`config.mk`:
```
export PLATFORM = asap7
export DESIGN_NAME = fnd_controller_gen
export DESIGN_NICKNAME = d
export VERILOG_FILES = /design/src/rtl/fnd_controller_gen.sv
export SDC_FILE = /design/constraint.sdc
export NUM_CORES = 1
export LEC_CHECK = 0
export BUFFER_PORTS_ARGS = -buffer_cell BUFx2_ASAP7_75t_R
export CORE_UTILIZATION = 44
export CORNER = BC
export DETAILED_ROUTE_END_ITERATION = 10
export SLEW_MARGIN = 15
export SYNTH_ARGS = -nofsm -noshare
export SYNTH_HDL_FRONTEND = slang
export SYNTH_SLANG_ARGS = --single-unit
```
`constraint.sdc`:
```
# times in ps, capacitances in fF
create_clock -name clk -period 350 [get_ports clk]
set_input_delay 35 -clock clk [delete_from_list [all_inputs] [get_ports clk]]
set_output_delay 35 -clock clk [all_outputs]
set_load 2 [all_outputs]
```
`src/rtl/fnd_controller_gen.sv`:
```
// N-digit multiplexed common-anode 7-segment controller with a one-bit-per-clock
// binary-to-BCD converter, hex mode, leading-zero blanking, decimal points and blink.
module fnd_controller_gen #(
    parameter int NUM_DIGITS = 4,
    parameter int IN_WIDTH   = 14,
    parameter int CLK_HZ     = 100_000_000,
    parameter int SCAN_HZ    = 1000,
    parameter int BLINK_DIV  = 500
) (
    input  logic                  clk,
    input  logic                  reset,
    input  logic [IN_WIDTH-1:0]   number,
    input  logic                  load,
    input  logic                  hex_mode,
    input  logic                  blank_lz,
    input  logic [NUM_DIGITS-1:0] dp_mask,
    input  logic [NUM_DIGITS-1:0] blink_mask,
    output logic                  busy,
    output logic                  overflow,
    output logic [NUM_DIGITS-1:0] fndCom,
    output logic [7:0]            fndFont
);

    localparam int SCAN_DIV   = CLK_HZ / SCAN_HZ;
    localparam int BCD_DIGITS = (IN_WIDTH * 302 + 1999) / 1000;
    localparam int BCD_W      = 4 * BCD_DIGITS;
    localparam int DISP_W     = 4 * NUM_DIGITS;
    localparam int MAX_AB     = (BCD_W > DISP_W) ? BCD_W : DISP_W;
    // Extra nibble guarantees a non-empty slice above the display digits.
    localparam int EXT_W      = ((MAX_AB > IN_WIDTH) ? MAX_AB : IN_WIDTH) + 4;
    localparam int CNT_W      = $clog2(IN_WIDTH + 1);
    localparam int IDX_W      = $clog2(NUM_DIGITS);
    localparam int DIV_W      = $clog2(SCAN_DIV);
    localparam int BLK_W      = $clog2(BLINK_DIV + 1);

    typedef enum logic [1:0] {
        IDLE   = 2'd0,
        CONV   = 2'd1,
        COMMIT = 2'd2
    } state_t;

    state_t                state_q, state_d;
    logic [IN_WIDTH-1:0]   num_q, num_d;
    logic                  hex_q, hex_d;
    logic [BCD_W-1:0]      bcd_q, bcd_d, bcd_adj;
    logic [CNT_W-1:0]      cnt_q, cnt_d;
    logic [DISP_W-1:0]     disp_q, disp_d;
    logic                  ovf_q, ovf_d;
    logic                  busy_q, busy_d;
    logic [EXT_W-1:0]      src_ext;
    logic [DIV_W-1:0]      div_q, div_d;
    logic [IDX_W-1:0]      idx_q, idx_d;
    logic [BLK_W-1:0]      blk_q, blk_d;
    logic                  phase_q, phase_d;
    logic                  tick;
    logic [NUM_DIGITS-1:0] com_q, com_d;
    logic [7:0]            font_q, font_d;
    logic [NUM_DIGITS:0]   hz;
    logic [3:0]            cur_nib;

    function automatic logic [7:0] glyph(input logic [3:0] nib);
        case (nib)
            4'h0: glyph = 8'hC0;
            4'h1: glyph = 8'hF9;
            4'h2: glyph = 8'hA4;
            4'h3: glyph = 8'hB0;
            4'h4: glyph = 8'h99;
            4'h5: glyph = 8'h92;
            4'h6: glyph = 8'h82;
            4'h7: glyph = 8'hF8;
            4'h8: glyph = 8'h80;
            4'h9: glyph = 8'h90;
            4'hA: glyph = 8'h88;
            4'hB: glyph = 8'h83;
            4'hC: glyph = 8'hC6;
            4'hD: glyph = 8'hA1;
            4'hE: glyph = 8'h86;
            4'hF: glyph = 8'h8E;
            default: glyph = 8'hFF;
        endcase
    endfunction

    // Converter FSM: capture, double-dabble shift, commit to display register.
    always_comb begin
        state_d = state_q;
        num_d   = num_q;
        hex_d   = hex_q;
        bcd_d   = bcd_q;
        cnt_d   = cnt_q;
        disp_d  = disp_q;
        ovf_d   = ovf_q;
        src_ext = '0;
        bcd_adj = bcd_q;
        for (int k = 0; k < BCD_DIGITS; k++) begin
            if (bcd_q[4*k +: 4] >= 4'd5) begin
                bcd_adj[4*k +: 4] = bcd_q[4*k +: 4] + 4'd3;
            end else begin
                bcd_adj[4*k +: 4] = bcd_q[4*k +: 4];
            end
        end
        case (state_q)
            IDLE: begin
                if (load) begin
                    num_d   = number;
                    hex_d   = hex_mode;
                    bcd_d   = '0;
                    cnt_d   = '0;
                    state_d = hex_mode ? COMMIT : CONV;
                end else begin
                    state_d = IDLE;
                end
            end
            CONV: begin
                bcd_d = (bcd_adj << 1) | BCD_W'(num_q[IN_WIDTH-1]);
                num_d = num_q << 1;
                cnt_d = cnt_q + CNT_W'(1);
                if (cnt_q == CNT_W'(IN_WIDTH - 1)) begin
                    state_d = COMMIT;
                end else begin
                    state_d = CONV;
                end
            end
            COMMIT: begin
                src_ext = hex_q ? EXT_W'(num_q) : EXT_W'(bcd_q);
                disp_d  = src_ext[DISP_W-1:0];
                ovf_d   = |src_ext[EXT_W-1:DISP_W];
                state_d = IDLE;
            end
            default: state_d = IDLE;
        endcase
        busy_d = (state_d != IDLE);
    end

    // Scan divider, digit index and blink phase.
    always_comb begin
        tick    = (div_q == DIV_W'(SCAN_DIV - 1));
        div_d   = tick ? '0 : div_q + DIV_W'(1);
        idx_d   = idx_q;
        blk_d   = blk_q;
        phase_d = phase_q;
        if (tick) begin
            if (idx_q == IDX_W'(NUM_DIGITS - 1)) begin
                idx_d = '0;
            end else begin
                idx_d = idx_q + IDX_W'(1);
            end
            if (blk_q == BLK_W'(BLINK_DIV - 1)) begin
                blk_d   = '0;
                phase_d = ~phase_q;
            end else begin
                blk_d = blk_q + BLK_W'(1);
            end
        end else begin
            idx_d = idx_q;
        end
    end

    // Digit enable and segment pattern for the upcoming index, using next-state data
    // so a COMMIT coinciding with a tick shows new data at the new index at once.
    always_comb begin
        com_d = ~(NUM_DIGITS'(1) << idx_d);
        if (phase_d && blink_mask[idx_d]) begin
            com_d = '1;
        end else begin
            com_d = ~(NUM_DIGITS'(1) << idx_d);
        end
        hz[NUM_DIGITS] = 1'b1;
        for (int i = NUM_DIGITS - 1; i >= 0; i--) begin
            hz[i] = hz[i+1] && (disp_d[4*i +: 4] == 4'd0);
        end
        cur_nib = disp_d[{idx_d, 2'b00} +: 4];
        if (ovf_d) begin
            font_d = 8'hBF;
        end else if (blank_lz && (idx_d != '0) && hz[idx_d]) begin
            font_d = 8'hFF;
        end else begin
            font_d = glyph(cur_nib);
        end
        if (dp_mask[idx_d]) begin
            font_d[7] = 1'b0;
        end else begin
            font_d[7] = font_d[7];
        end
    end

    // State and output registers.
    always_ff @(posedge clk or posedge reset) begin
        if (reset) begin
            state_q <= IDLE;
            num_q   <= '0;
            hex_q   <= 1'b0;
            bcd_q   <= '0;
            cnt_q   <= '0;
            disp_q  <= '0;
            ovf_q   <= 1'b0;
            busy_q  <= 1'b0;
            div_q   <= '0;
            idx_q   <= '0;
            blk_q   <= '0;
            phase_q <= 1'b0;
            com_q   <= ~NUM_DIGITS'(1);
            font_q  <= 8'hC0;
        end else begin
            state_q <= state_d;
            num_q   <= num_d;
            hex_q   <= hex_d;
            bcd_q   <= bcd_d;
            cnt_q   <= cnt_d;
            disp_q  <= disp_d;
            ovf_q   <= ovf_d;
            busy_q  <= busy_d;
            div_q   <= div_d;
            idx_q   <= idx_d;
            blk_q   <= blk_d;
            phase_q <= phase_d;
            com_q   <= com_d;
            font_q  <= font_d;
        end
    end

    assign busy     = busy_q;
    assign overflow = ovf_q;
    assign fndCom   = com_q;
    assign fndFont  = font_q;

endmodule

```
==> results of run 1 <==
==> placed cells by master, fill, tap and decap left out, drive strengths merged, types with 6 or more instances in the layout <==
cell,Yosys,final
DFFASRHQN,104,104
TIEHI,1,104
INV,82,86
AO21,78,78
BUF,31,71
OR3,47,47
AND2,37,37
NAND2,23,23
AND3,23,23
OA21,22,22
OAI21,19,19
AO32,18,18
OR4,18,18
NOR2,16,16
XNOR2,13,13
AND4,12,12
OAI22,11,11
OA211,9,9
AO221,7,7
XOR2,7,7
OR2,6,6
==> synthesized netlist by cell type (2+ instances only) <==
master | count | share of area (%)
DFFASRHQNx1 | 104 | 46
OAI21x1 | 19 | 2.6
AND2x2 | 37 | 3.8
OA211x2 | 9 | 1.2
OAI22x1 | 11 | 1.9
OR5x1 | 5 | 0.69
AO221x1 | 7 | 1.2
XNOR2x2 | 13 | 2.5
OA21x2 | 22 | 2.6
NOR3x1 | 3 | 0.57
AO21x1 | 77 | 7.9
NOR2x1 | 16 | 1.6
OA22x2 | 2 | 0.34
XOR2x2 | 7 | 1.3
OR4x1 | 18 | 2.2
OR3x1 | 46 | 4.7
OR2x2 | 6 | 0.62
BUFx2 | 27 | 2.3
AND3x1 | 22 | 2.3
AOI21x1 | 5 | 0.69
BUFx3 | 3 | 0.31
AND4x1 | 12 | 1.4
INVx1 | 80 | 4.1
AO32x1 | 18 | 2.5
NAND2x1 | 23 | 2.4
==> area by class of cell <==
| type | count | area share [%] |
|---|---|---|
| clock buffer | 12 | 1.45 |
| tap | 102 | 3.09 |
| multi-input combinational | 386 | 41.0 |
| timing repair buffer | 59 | 4.74 |
| clock inverter | 4 | 0.333 |
| sequential | 104 | 40.9 |
| inverter | 82 | 3.78 |
| tie | 104 | 4.72 |
==> power breakdown <==
group          switching, mW  internal, mW  total [mW]
registers              0.125         0.555       0.679
logic                  0.515         0.493        1.01
clock network          0.151         0.104       0.255
==> worst reg2reg max path: stages (launching register included) <==
cell and delay (ps):
DFFASRHQNx1 59, OR4x1 37, NOR2x1 17, AND4x1 45, XNOR2x2 42, OA22x2 32
INVx1 22, MAJx2 21, AO221x1 18
==> layer usage <==
metal | up-vias | share of wire, % | global-route usage, %
M7 | - | 0 | 0
M1 | 2284 | - | -
M3 | 320 | 49 | 16.4
M2 | 3447 | 41 | 20.9
M6 | 0 | 0 | 0
M5 | 0 | 1.8 | 2.06
M4 | 28 | 7.7 | 1.46
==> logic make-up (layout without fill, tap and decap cells) <==
logic type      Yosys count  after routing  synth area share, %
simple gates            191            191                 20.7
compound gates          174            174                 21.9
buf+inv                 113            157                 7.07
flops                   104            104                 46.4
xor+xnor                 20             20                 3.78
fa+ha+maj                 1              1                0.154
other cells               1            104               0.0515
==> per-stage QoR <==
stage / cells / area, um^2 / hold WS [ps] / setup WS [ps]
floorplan: 707 / 89.4 / 37.0 / 38.8
global placement: 832 / 94.3 / 40.1 / 55.9
detailed placement: 832 / 94.3 / 40.1 / 51.0
CTS: 852 / 96.3 / 0.693 / 47.6
global route: 853 / 96.3 / 0.653 / 35.3
finish: 853 / 96.3 / 2.49 / 45.4
==> path summary, 6_finish.rpt <==
path	to	slack, ps	cells after the start
max in group asynchronous	bcd_q[15]	245	3
worst max-delay path	fndFont[5]	45	8
worst min-delay path	fndFont[7]	2	3
worst min register to register	cnt_q[3]	40	1
min in group asynchronous	num_q[6]	13	2
worst max register to register	fndFont[5]	45	8
==> flip-flops by register name, indices dropped and copies added, names as in the netlist <==
register	cells
idx_q	2
phase_q	1
busy	1
bcd_q	24
cnt_q	4
overflow	1
num_q	14
hex_q	1
div_q	17
blk_q	9
fndFont	8
fndCom	4
disp_q	16
state_q	2
==> what timing repair did <==
action	4_1_cts	5_1_grt
hold buffers	4	1
endpoints found under the setup margin	0	0
hold endpoints to repair	5	1
==> results.sh, run 1 <==
export IMPL_drt_first_pass_iters=4
export IMPL_area_growth_pct=13.4
export IMPL_rows=51
export IMPL_yosysUniqueCellTypes=37
export IMPL_cts_root_buf="BUFx4"
export IMPL_drt_m2_wl_um=680
export IMPL_finClkSkew_ps=4.22
export IMPL_num_vias=6079
export IMPL_final_hold_viol_count=0
export IMPL_antenna_cells=0
export IMPL_dr_wl_m4_um=128
export IMPL_min_path_type="in -> reg"
export IMPL_crit_path_top_delay_cell="DFFASRHQNx1"
export IMPL_cp_max_fo=9
export IMPL_io_buffers=40
export IMPL_cp_arrival_ps=341
export IMPL_ioPinCount=41
export IMPL_cts_buffers=9
export IMPL_gr_total_overflow=0
export IMPL_path_cells="OR4x1 -> NOR2x1 -> AND4x1 -> XNOR2x2 -> OA22x2 -> INVx1 -> MAJx2 -> AO221x1"
export IMPL_power_mw=1.94
export IMPL_cp_end_kind="flip-flop"
export IMPL_ys_async_sr_fraction_pct=100
export IMPL_start_util_pct=44.6
export IMPL_slew_violations=0
export IMPL_ant_nets=0
export IMPL_cts_sinks=104
export IMPL_die_h_um=15.9
export IMPL_htree_levels=3
export IMPL_status="completed"
export IMPL_fmax_ghz=3.28
export IMPL_ys_flop_type="DFFASRHQNx1"
export IMPL_yosysWarnings=1
export IMPL_clockBufferDepth=2
export IMPL_criticalPathCategory="reg -> reg"
export IMPL_rsz0062_at_grt="no"
export IMPL_track_usage_pct=8.33
export IMPL_peakVddDrop_mv=5.91
export IMPL_tightest_slew_ps=153
export IMPL_critPathMaxStageDelay_ps=59
export IMPL_die_w_um=15.9
export IMPL_cts_tree="built"
export IMPL_postSynthCellCount=604
export IMPL_timing_rr_start="div_q[0]"
export IMPL_post_dp_hpwl_um=1190
export IMPL_fp_coreArea_um2=190
export IMPL_avgRoutedWirePerCell_um=1.94
export IMPL_grt_pass1_wl_um=2720
export IMPL_multi_input_area_um2=39.5
export IMPL_fin_util_pct=50.6
export IMPL_postCtsSetupRepairBufs=0
export IMPL_cts_resized=0
export IMPL_critPathTopFamily="simple AND/OR/NAND/NOR gates"
export IMPL_clk_latency_ps=50
export IMPL_fin_tns_setup_ps=0
export IMPL_via_per_inst=7.13
export IMPL_critPathLaunch="div_q[0]"
export IMPL_drt_initial_drc_count=243
export IMPL_p_per_area_nw_per_um2=20200
export IMPL_synth_seq_cells=104
export IMPL_crit_buf_inv=1
export IMPL_nets=773
export IMPL_start_kind="flip-flop"
export IMPL_fillerInstances=1027
export IMPL_yosysSeqAreaShare_pct=46.4
export IMPL_maxCapViolations=0
export IMPL_power_leakage_nw=44.9
export IMPL_setup_viol=0
export IMPL_drt_total_wl_um=1650
export IMPL_gp_congestion=0.560
export IMPL_grt_pass1_vias=5556
export IMPL_min_period_ps=305
export IMPL_syn_mean_instance_area_um2=0.141
export IMPL_wl_m3_um=813
export IMPL_clkTransAtPathRegs_ps=22
export IMPL_crit_required_ps=386
export IMPL_grt_max_degree=43
export IMPL_regArea_um2=39.4
export IMPL_hp_start="dp_mask[2]"
export IMPL_drc=0
export IMPL_slew_headroom_pct=52.3
export IMPL_period_share_pct=87.0
export IMPL_layout_drive_gt1_share_pct=24.1
export IMPL_fp_dieArea_um2=253
export IMPL_syn_area_um2=84.9
No activity file was read; power rests on OpenSTA's default activity.
==> inputs of run 2 (changes only) <==
--- a/config.mk
+++ b/config.mk
@@ -5,10 +5,13 @@
 export SDC_FILE = /design/constraint.sdc
 export NUM_CORES = 1
 export LEC_CHECK = 0
+export ABC_CLOCK_PERIOD_IN_PS = 350
 export BUFFER_PORTS_ARGS = -buffer_cell BUFx2_ASAP7_75t_R
-export CORE_UTILIZATION = 44
+export CORE_UTILIZATION = 50
 export CORNER = BC
 export DETAILED_ROUTE_END_ITERATION = 10
+export MAX_ROUTING_LAYER = M5
+export PLACE_DENSITY = 0.7
 export SLEW_MARGIN = 15
 export SYNTH_ARGS = -nofsm -noshare
 export SYNTH_HDL_FRONTEND = slang
==> run 2 against run 1 <==
Final cell count fell by 1.2%. Highest routed layer unchanged. Critical path depth rose by 1. Register-to-register slack got worse by 3 ps. Critical endpoint is now fndFont[0]. Via count fell by 1.6%. Setup slack lost 3.5 ps. Hold slack worse by 0.71 ps. Cell area fell by 0.36%. Clock skew up 0.49 ps. Largest power group unchanged. Clock power shrank 5%. First-iteration DRC count is 35% lower. Flip-flop and latch count did not move. Die area down 11%.
==> results.sh, run 2 (synthesis results as in run 1) <==
export IMPL_cp_end_kind="flip-flop"
export IMPL_mostFrequentLayoutCells="DFFASRHQNx1, TIEHIx1, INVx1"
export IMPL_criticalPathCategory="reg -> reg"
export IMPL_setup_viol=0
export IMPL_fillerInstances=882
export IMPL_ioPinCount=41
export IMPL_final_hold_viol_count=0
export IMPL_fin_tns_setup_ps=0
export IMPL_worstReg2RegEnd="fndFont[0]"
export IMPL_slew_headroom_pct=46.3
export IMPL_regArea_um2=39.4
export IMPL_power_frac_seq_pct=35.2
export IMPL_timing_rr_start="state_q[0]"
export IMPL_status="completed"
export IMPL_cts_tree="built"
export IMPL_die_w_um=15.0
export IMPL_antenna_cells=0
export IMPL_drt_first_pass_iters=4
export IMPL_slew_violations=0
export IMPL_die_h_um=15.0
export IMPL_io_buffers=40
export IMPL_period_share_pct=88.0
export IMPL_fmax_ghz=3.25
export IMPL_peakVddDrop_mv=5.71
export IMPL_multi_input_area_um2=39.5
export IMPL_drc=0
export IMPL_clkTransAtPathRegs_ps=22
export IMPL_crit_required_ps=387
export IMPL_hold_path_depth=3
export IMPL_hold_end="fndFont[7]"
export IMPL_min_path_type="in -> reg"
export IMPL_grt_pass1_wl_um=2600
export IMPL_largest_reg_flops=24
export IMPL_hp_start="dp_mask[2]"
export IMPL_ant_nets=0
export IMPL_post_dp_hpwl_um=1140
export IMPL_area_growth_pct=13.0
export IMPL_maxCapViolations=0
export IMPL_num_vias=5984
export IMPL_rsz0062_at_grt="no"
export IMPL_cts_sinks=104
export IMPL_cts_resized=0
export IMPL_rr_worst_depth=9
export IMPL_drt_total_wl_um=1600
export IMPL_power_switching_mw=0.789
export IMPL_r2r_slack_ps=42
export IMPL_fp_coreArea_um2=164
export IMPL_rows=47
export IMPL_drt_initial_drc_count=159
export IMPL_power_leakage_nw=44.6
export IMPL_grt_pass1_vias=5350
export IMPL_swShare_pct=41.1
export IMPL_combPwrFrac_pct=52.3
export IMPL_finClkSkew_ps=4.71
export IMPL_timing_hold_ws_ps=1.77
export IMPL_fp_dieArea_um2=226
export IMPL_cts_buffers=9
export IMPL_avgRoutedWirePerCell_um=1.90
export IMPL_p_clk_share_pct=12.5
export IMPL_p_per_area_nw_per_um2=20000
export IMPL_start_kind="flip-flop"
export IMPL_cp_arrival_ps=345
export IMPL_nets=771
export IMPL_clk_latency_ps=51
export IMPL_start_util_pct=51.6
export IMPL_via_per_inst=7.10
export IMPL_htree_levels=3
export IMPL_track_usage_pct=11.4
export IMPL_layout_drive_gt1_share_pct=23.9
export IMPL_grt_max_degree=45
export IMPL_min_period_ps=308
export IMPL_cp_max_fo=19
export IMPL_gr_total_overflow=0
export IMPL_clockBufferDepth=2
export IMPL_reg_largest_list="bcd_q (24), div_q (17), disp_q (16)"
export IMPL_cts_root_buf="BUFx4"
export IMPL_p_int_mw=1.13
export IMPL_top_register="bcd_q"
export IMPL_tightest_slew_ps=172
export IMPL_gp_congestion=0.575
run 2: worst max-delay path by stage:
stage | from | end | slack (ps) | cells past startpoint
2_1_floorplan | reset | fndCom[1] | 39 | 1
3_3_place_gp | div_q[0] | fndFont[0] | 54 | 8
3_5_place_dp | div_q[0] | fndFont[0] | 50 | 8
4_1_cts | div_q[0] | fndFont[0] | 45 | 8
5_1_grt | state_q[0] | fndFont[0] | 32 | 9
6_report | state_q[0] | fndFont[0] | 42 | 9
run 2: cell type report:
| type | count | share of cell area [%] |
|---|---|---|
| multi-input cells | 386 | 41.1 |
| inverters | 82 | 3.80 |
| repair buffers | 57 | 4.57 |
| flip-flops and latches | 104 | 41.1 |
| tie cells | 104 | 4.74 |
| clock buffers | 12 | 1.29 |
| clock inverters | 4 | 0.562 |
| well taps | 94 | 2.86 |
run 2: repair_timing:
action                                  in CTS  in global routing
hold endpoints to repair                     5                  1
hold buffers                                 4                  1
setup buffers                                0                  0
endpoints found under the setup margin       0                  0
run 2: power groups by stage:
| stage | sequential (mW) | clock (mW) | combinational (mW) |
|---|---|---|---|
| 6_report | 0.676 | 0.241 | 1.00 |
| 5_1_grt | 0.686 | 0.256 | 1.05 |
| 4_1_cts | 0.676 | 0.244 | 1.00 |
| 3_5_place_dp | 0.688 | 0 | 0.997 |
| 3_3_place_gp | 0.684 | 0 | 0.987 |
| 2_1_floorplan | 0.649 | 0 | 0.931 |
run 2: worst max-delay path: stages (launching register included):
cell and delay (ps):
DFFASRHQNx1 58, INVx1 52, OA21x2 30, AO21x1 19
OA33x2 22, AND4x1 26, AND2x2 27, XNOR2x2 26
AO21x1 14, AO221x1 18
run 2: metal layers:
metal,track usage [%],wire (um)
M3,17.1,790
M5,2.75,43
M4,1.67,148
M2,21.5,619
M7,-,0
M6,-,0
run 2: through the flow:
step	cells	area [um^2]	util, %	worst slack [ps]	power [mW]
floorplan	707	89.4	-	38.8	1.58
global placement	822	93.9	57.1	53.7	1.67
detailed placement	822	93.9	57.1	49.7	1.68
CTS	842	95.9	58.3	45.0	1.92
global route	843	96.0	58.4	31.5	1.99
finish	843	96.0	58.4	41.9	1.92
==> inputs of run 3 (changes only) <==
--- a/config.mk
+++ b/config.mk
@@ -7,6 +7,7 @@
 export LEC_CHECK = 0
 export ABC_CLOCK_PERIOD_IN_PS = 350
 export BUFFER_PORTS_ARGS = -buffer_cell BUFx2_ASAP7_75t_R
+export CORE_ASPECT_RATIO = 0.5
 export CORE_UTILIZATION = 50
 export CORNER = BC
 export DETAILED_ROUTE_END_ITERATION = 10
==> run 3 against run 2 <==
Cell area fell by 0.46%. Sequential power barely moved. Routed wire length barely moved. Final cell count fell by 3.2%. Count of clock-buffer cells in the layout fell by 3. Critical path type unchanged. Highest routed layer unchanged.
==> results.sh, run 3 (synthesis results as in run 1) <==
export IMPL_status="completed"
export IMPL_num_vias=5935
export IMPL_wl_m3_um=763
export IMPL_cts_root_buf="BUFx4"
export IMPL_crit_required_ps=387
export IMPL_via_per_inst=7.27
export IMPL_largest_reg_flops=24
export IMPL_drc=0
export IMPL_hold_end="num_q[8]"
export IMPL_criticalPathCategory="reg -> reg"
export IMPL_p_per_area_nw_per_um2=20300
export IMPL_critPathTopFamily="simple AND/OR/NAND/NOR gates"
export IMPL_power_leakage_nw=44.6
export IMPL_crit_buf_inv=0
export IMPL_grt_max_degree=77
export IMPL_dr_wl_m4_um=161
export IMPL_cts_tree="built"
export IMPL_cp_end_kind="flip-flop"
export IMPL_peakVddDrop_mv=6.38
export IMPL_cp_depth=8
export IMPL_clkTransAtPathRegs_ps=27
export IMPL_ant_nets=0
export IMPL_top_register="bcd_q"
export IMPL_post_dp_hpwl_um=1130
export IMPL_r2r_slack_ps=33
export IMPL_nets=772
export IMPL_hp_start="number[8]"
export IMPL_cp_max_fo=13
export IMPL_swShare_pct=41.8
export IMPL_path_cells="OR5x1 -> OR4x1 -> OR3x1 -> AND3x1 -> OAI22x1 -> XNOR2x2 -> AO21x1 -> AO221x1"
export IMPL_p_int_mw=1.13
export IMPL_final_hold_viol_count=0
export IMPL_die_w_um=20.4
export IMPL_worstReg2RegEnd="fndFont[0]"
export IMPL_min_path_type="in -> reg"
export IMPL_drt_total_wl_um=1600
export IMPL_power_switching_mw=0.812
export IMPL_fp_dieArea_um2=229
export IMPL_fin_tns_setup_ps=0
export IMPL_maxCapViolations=0
export IMPL_highest_layer="M5"
export IMPL_track_usage_pct=11.5
export IMPL_setup_viol=0
export IMPL_grt_pass1_vias=5352
export IMPL_mostFrequentLayoutCells="DFFASRHQNx1, TIEHIx1, INVx1"
export IMPL_clockBufferDepth=2
export IMPL_critPathMaxStageDelay_ps=61
export IMPL_power_frac_seq_pct=35.0
export IMPL_fin_util_pct=58.4
export IMPL_min_period_ps=317
export IMPL_htree_levels=3
export IMPL_start_kind="flip-flop"
export IMPL_area_growth_pct=12.5
export IMPL_rr_worst_depth=8
export IMPL_slew_violations=0
export IMPL_cts_buffers=9
export IMPL_io_buffers=40
export IMPL_p_clk_share_pct=13.1
export IMPL_fmax_ghz=3.16
export IMPL_antenna_cells=0
export IMPL_slew_headroom_pct=53.6
export IMPL_drt_first_pass_iters=4
export IMPL_ioPinCount=41
export IMPL_combPwrFrac_pct=51.9
export IMPL_crit_path_top_delay_cell="DFFASRHQNx1"
export IMPL_die_h_um=11.2
export IMPL_finClkSkew_ps=6.16
export IMPL_gp_congestion=0.615
export IMPL_start_util_pct=51.9
export IMPL_period_share_pct=90.5
export IMPL_clk_latency_ps=53
export IMPL_avgRoutedWirePerCell_um=1.96
export IMPL_fillerInstances=879
export IMPL_reg_largest_list="bcd_q (24), div_q (17), disp_q (16)"
export IMPL_drt_m2_wl_um=649
export IMPL_cts_sinks=104
export IMPL_layout_drive_gt1_share_pct=24.0
export IMPL_hold_path_depth=3
export IMPL_fp_coreArea_um2=164
export IMPL_drt_initial_drc_count=147
export IMPL_tightest_slew_ps=149
export IMPL_grt_pass1_wl_um=2620
export IMPL_gr_total_overflow=0
export IMPL_timing_rr_start="div_q[0]"
export IMPL_cp_arrival_ps=354
export IMPL_rows=33
export IMPL_rsz0062_at_grt="no"
[run 3: cell types whose count changed in the layout (fill, tap and decap cells not counted), sizes merged]
cell / change
CKINVDC: +1
BUF: -2
INV: +2
[run 3: layer usage]
metal | vias to the layer above | global-route usage [%]
M6 | 0 | -
M5 | 0 | 1.58
M3 | 328 | 16.6
M2 | 3293 | 22.6
M4 | 32 | 2.64
M1 | 2282 | -
M7 | - | -
[run 3: tightest hold or removal path: cells and delay by family]
| kind | cells | cell delay, ps |
|---|---|---|
| compound gates | 2 | 26 |
| buf+inv | 1 | 10 |
[run 3: power by group through the flow]
stage | clock network [mW] | registers, mW | logic, mW
2_1_floorplan | 0 | 0.649 | 0.931
3_3_place_gp | 0 | 0.689 | 0.994
3_5_place_dp | 0 | 0.691 | 1.00
4_1_cts | 0.258 | 0.679 | 1.00
5_1_grt | 0.271 | 0.688 | 1.05
6_report | 0.254 | 0.679 | 1.01
[run 3: layout make-up]
class	instances	area [um^2]	share of cell area (%)
Inverter	82	3.65	3.81
Tap cell	66	1.92	2.01
Clock inverter	7	1.18	1.24
Timing Repair Buffer	58	4.45	4.65
Sequential cell	104	39.4	41.3
Clock buffer	9	0.919	0.961
Multi-Input combinational cell	386	39.5	41.3
Tie cell	104	4.55	4.76
[run 3: metrics by stage]
| stage | area, um^2 | setup WS [ps] | std cells | power (mW) | hold slack (ps) |
|---|---|---|---|---|---|
| finish | 95.6 | 33.1 | 816 | 1.94 | 3.25 |
| global route | 95.6 | 26.6 | 816 | 2.01 | 0.884 |
| CTS | 95.6 | 37.1 | 816 | 1.94 | 1.95 |
| detailed placement | 92.9 | 42.6 | 793 | 1.69 | 41.3 |
| global placement | 92.9 | 48.0 | 793 | 1.68 | 40.7 |
| floorplan | 89.4 | 38.8 | 707 | 1.58 | 37.0 |
[run 3: how the worst max path moves through the flow]
stage / start / slack [ps] / to
finish: div_q[0] / 33 / fndFont[0]
global route: div_q[0] / 27 / fndFont[0]
CTS: div_q[0] / 37 / fndFont[0]
detailed placement: div_q[0] / 43 / fndFont[0]
global placement: div_q[0] / 48 / fndFont[0]
floorplan: reset / 39 / fndCom[1]
[run 3: repair_timing]
action,in CTS,in global routing
hold endpoints to repair,7,0
gates resized for setup,0,0
setup buffers,0,0
hold buffers,7,0
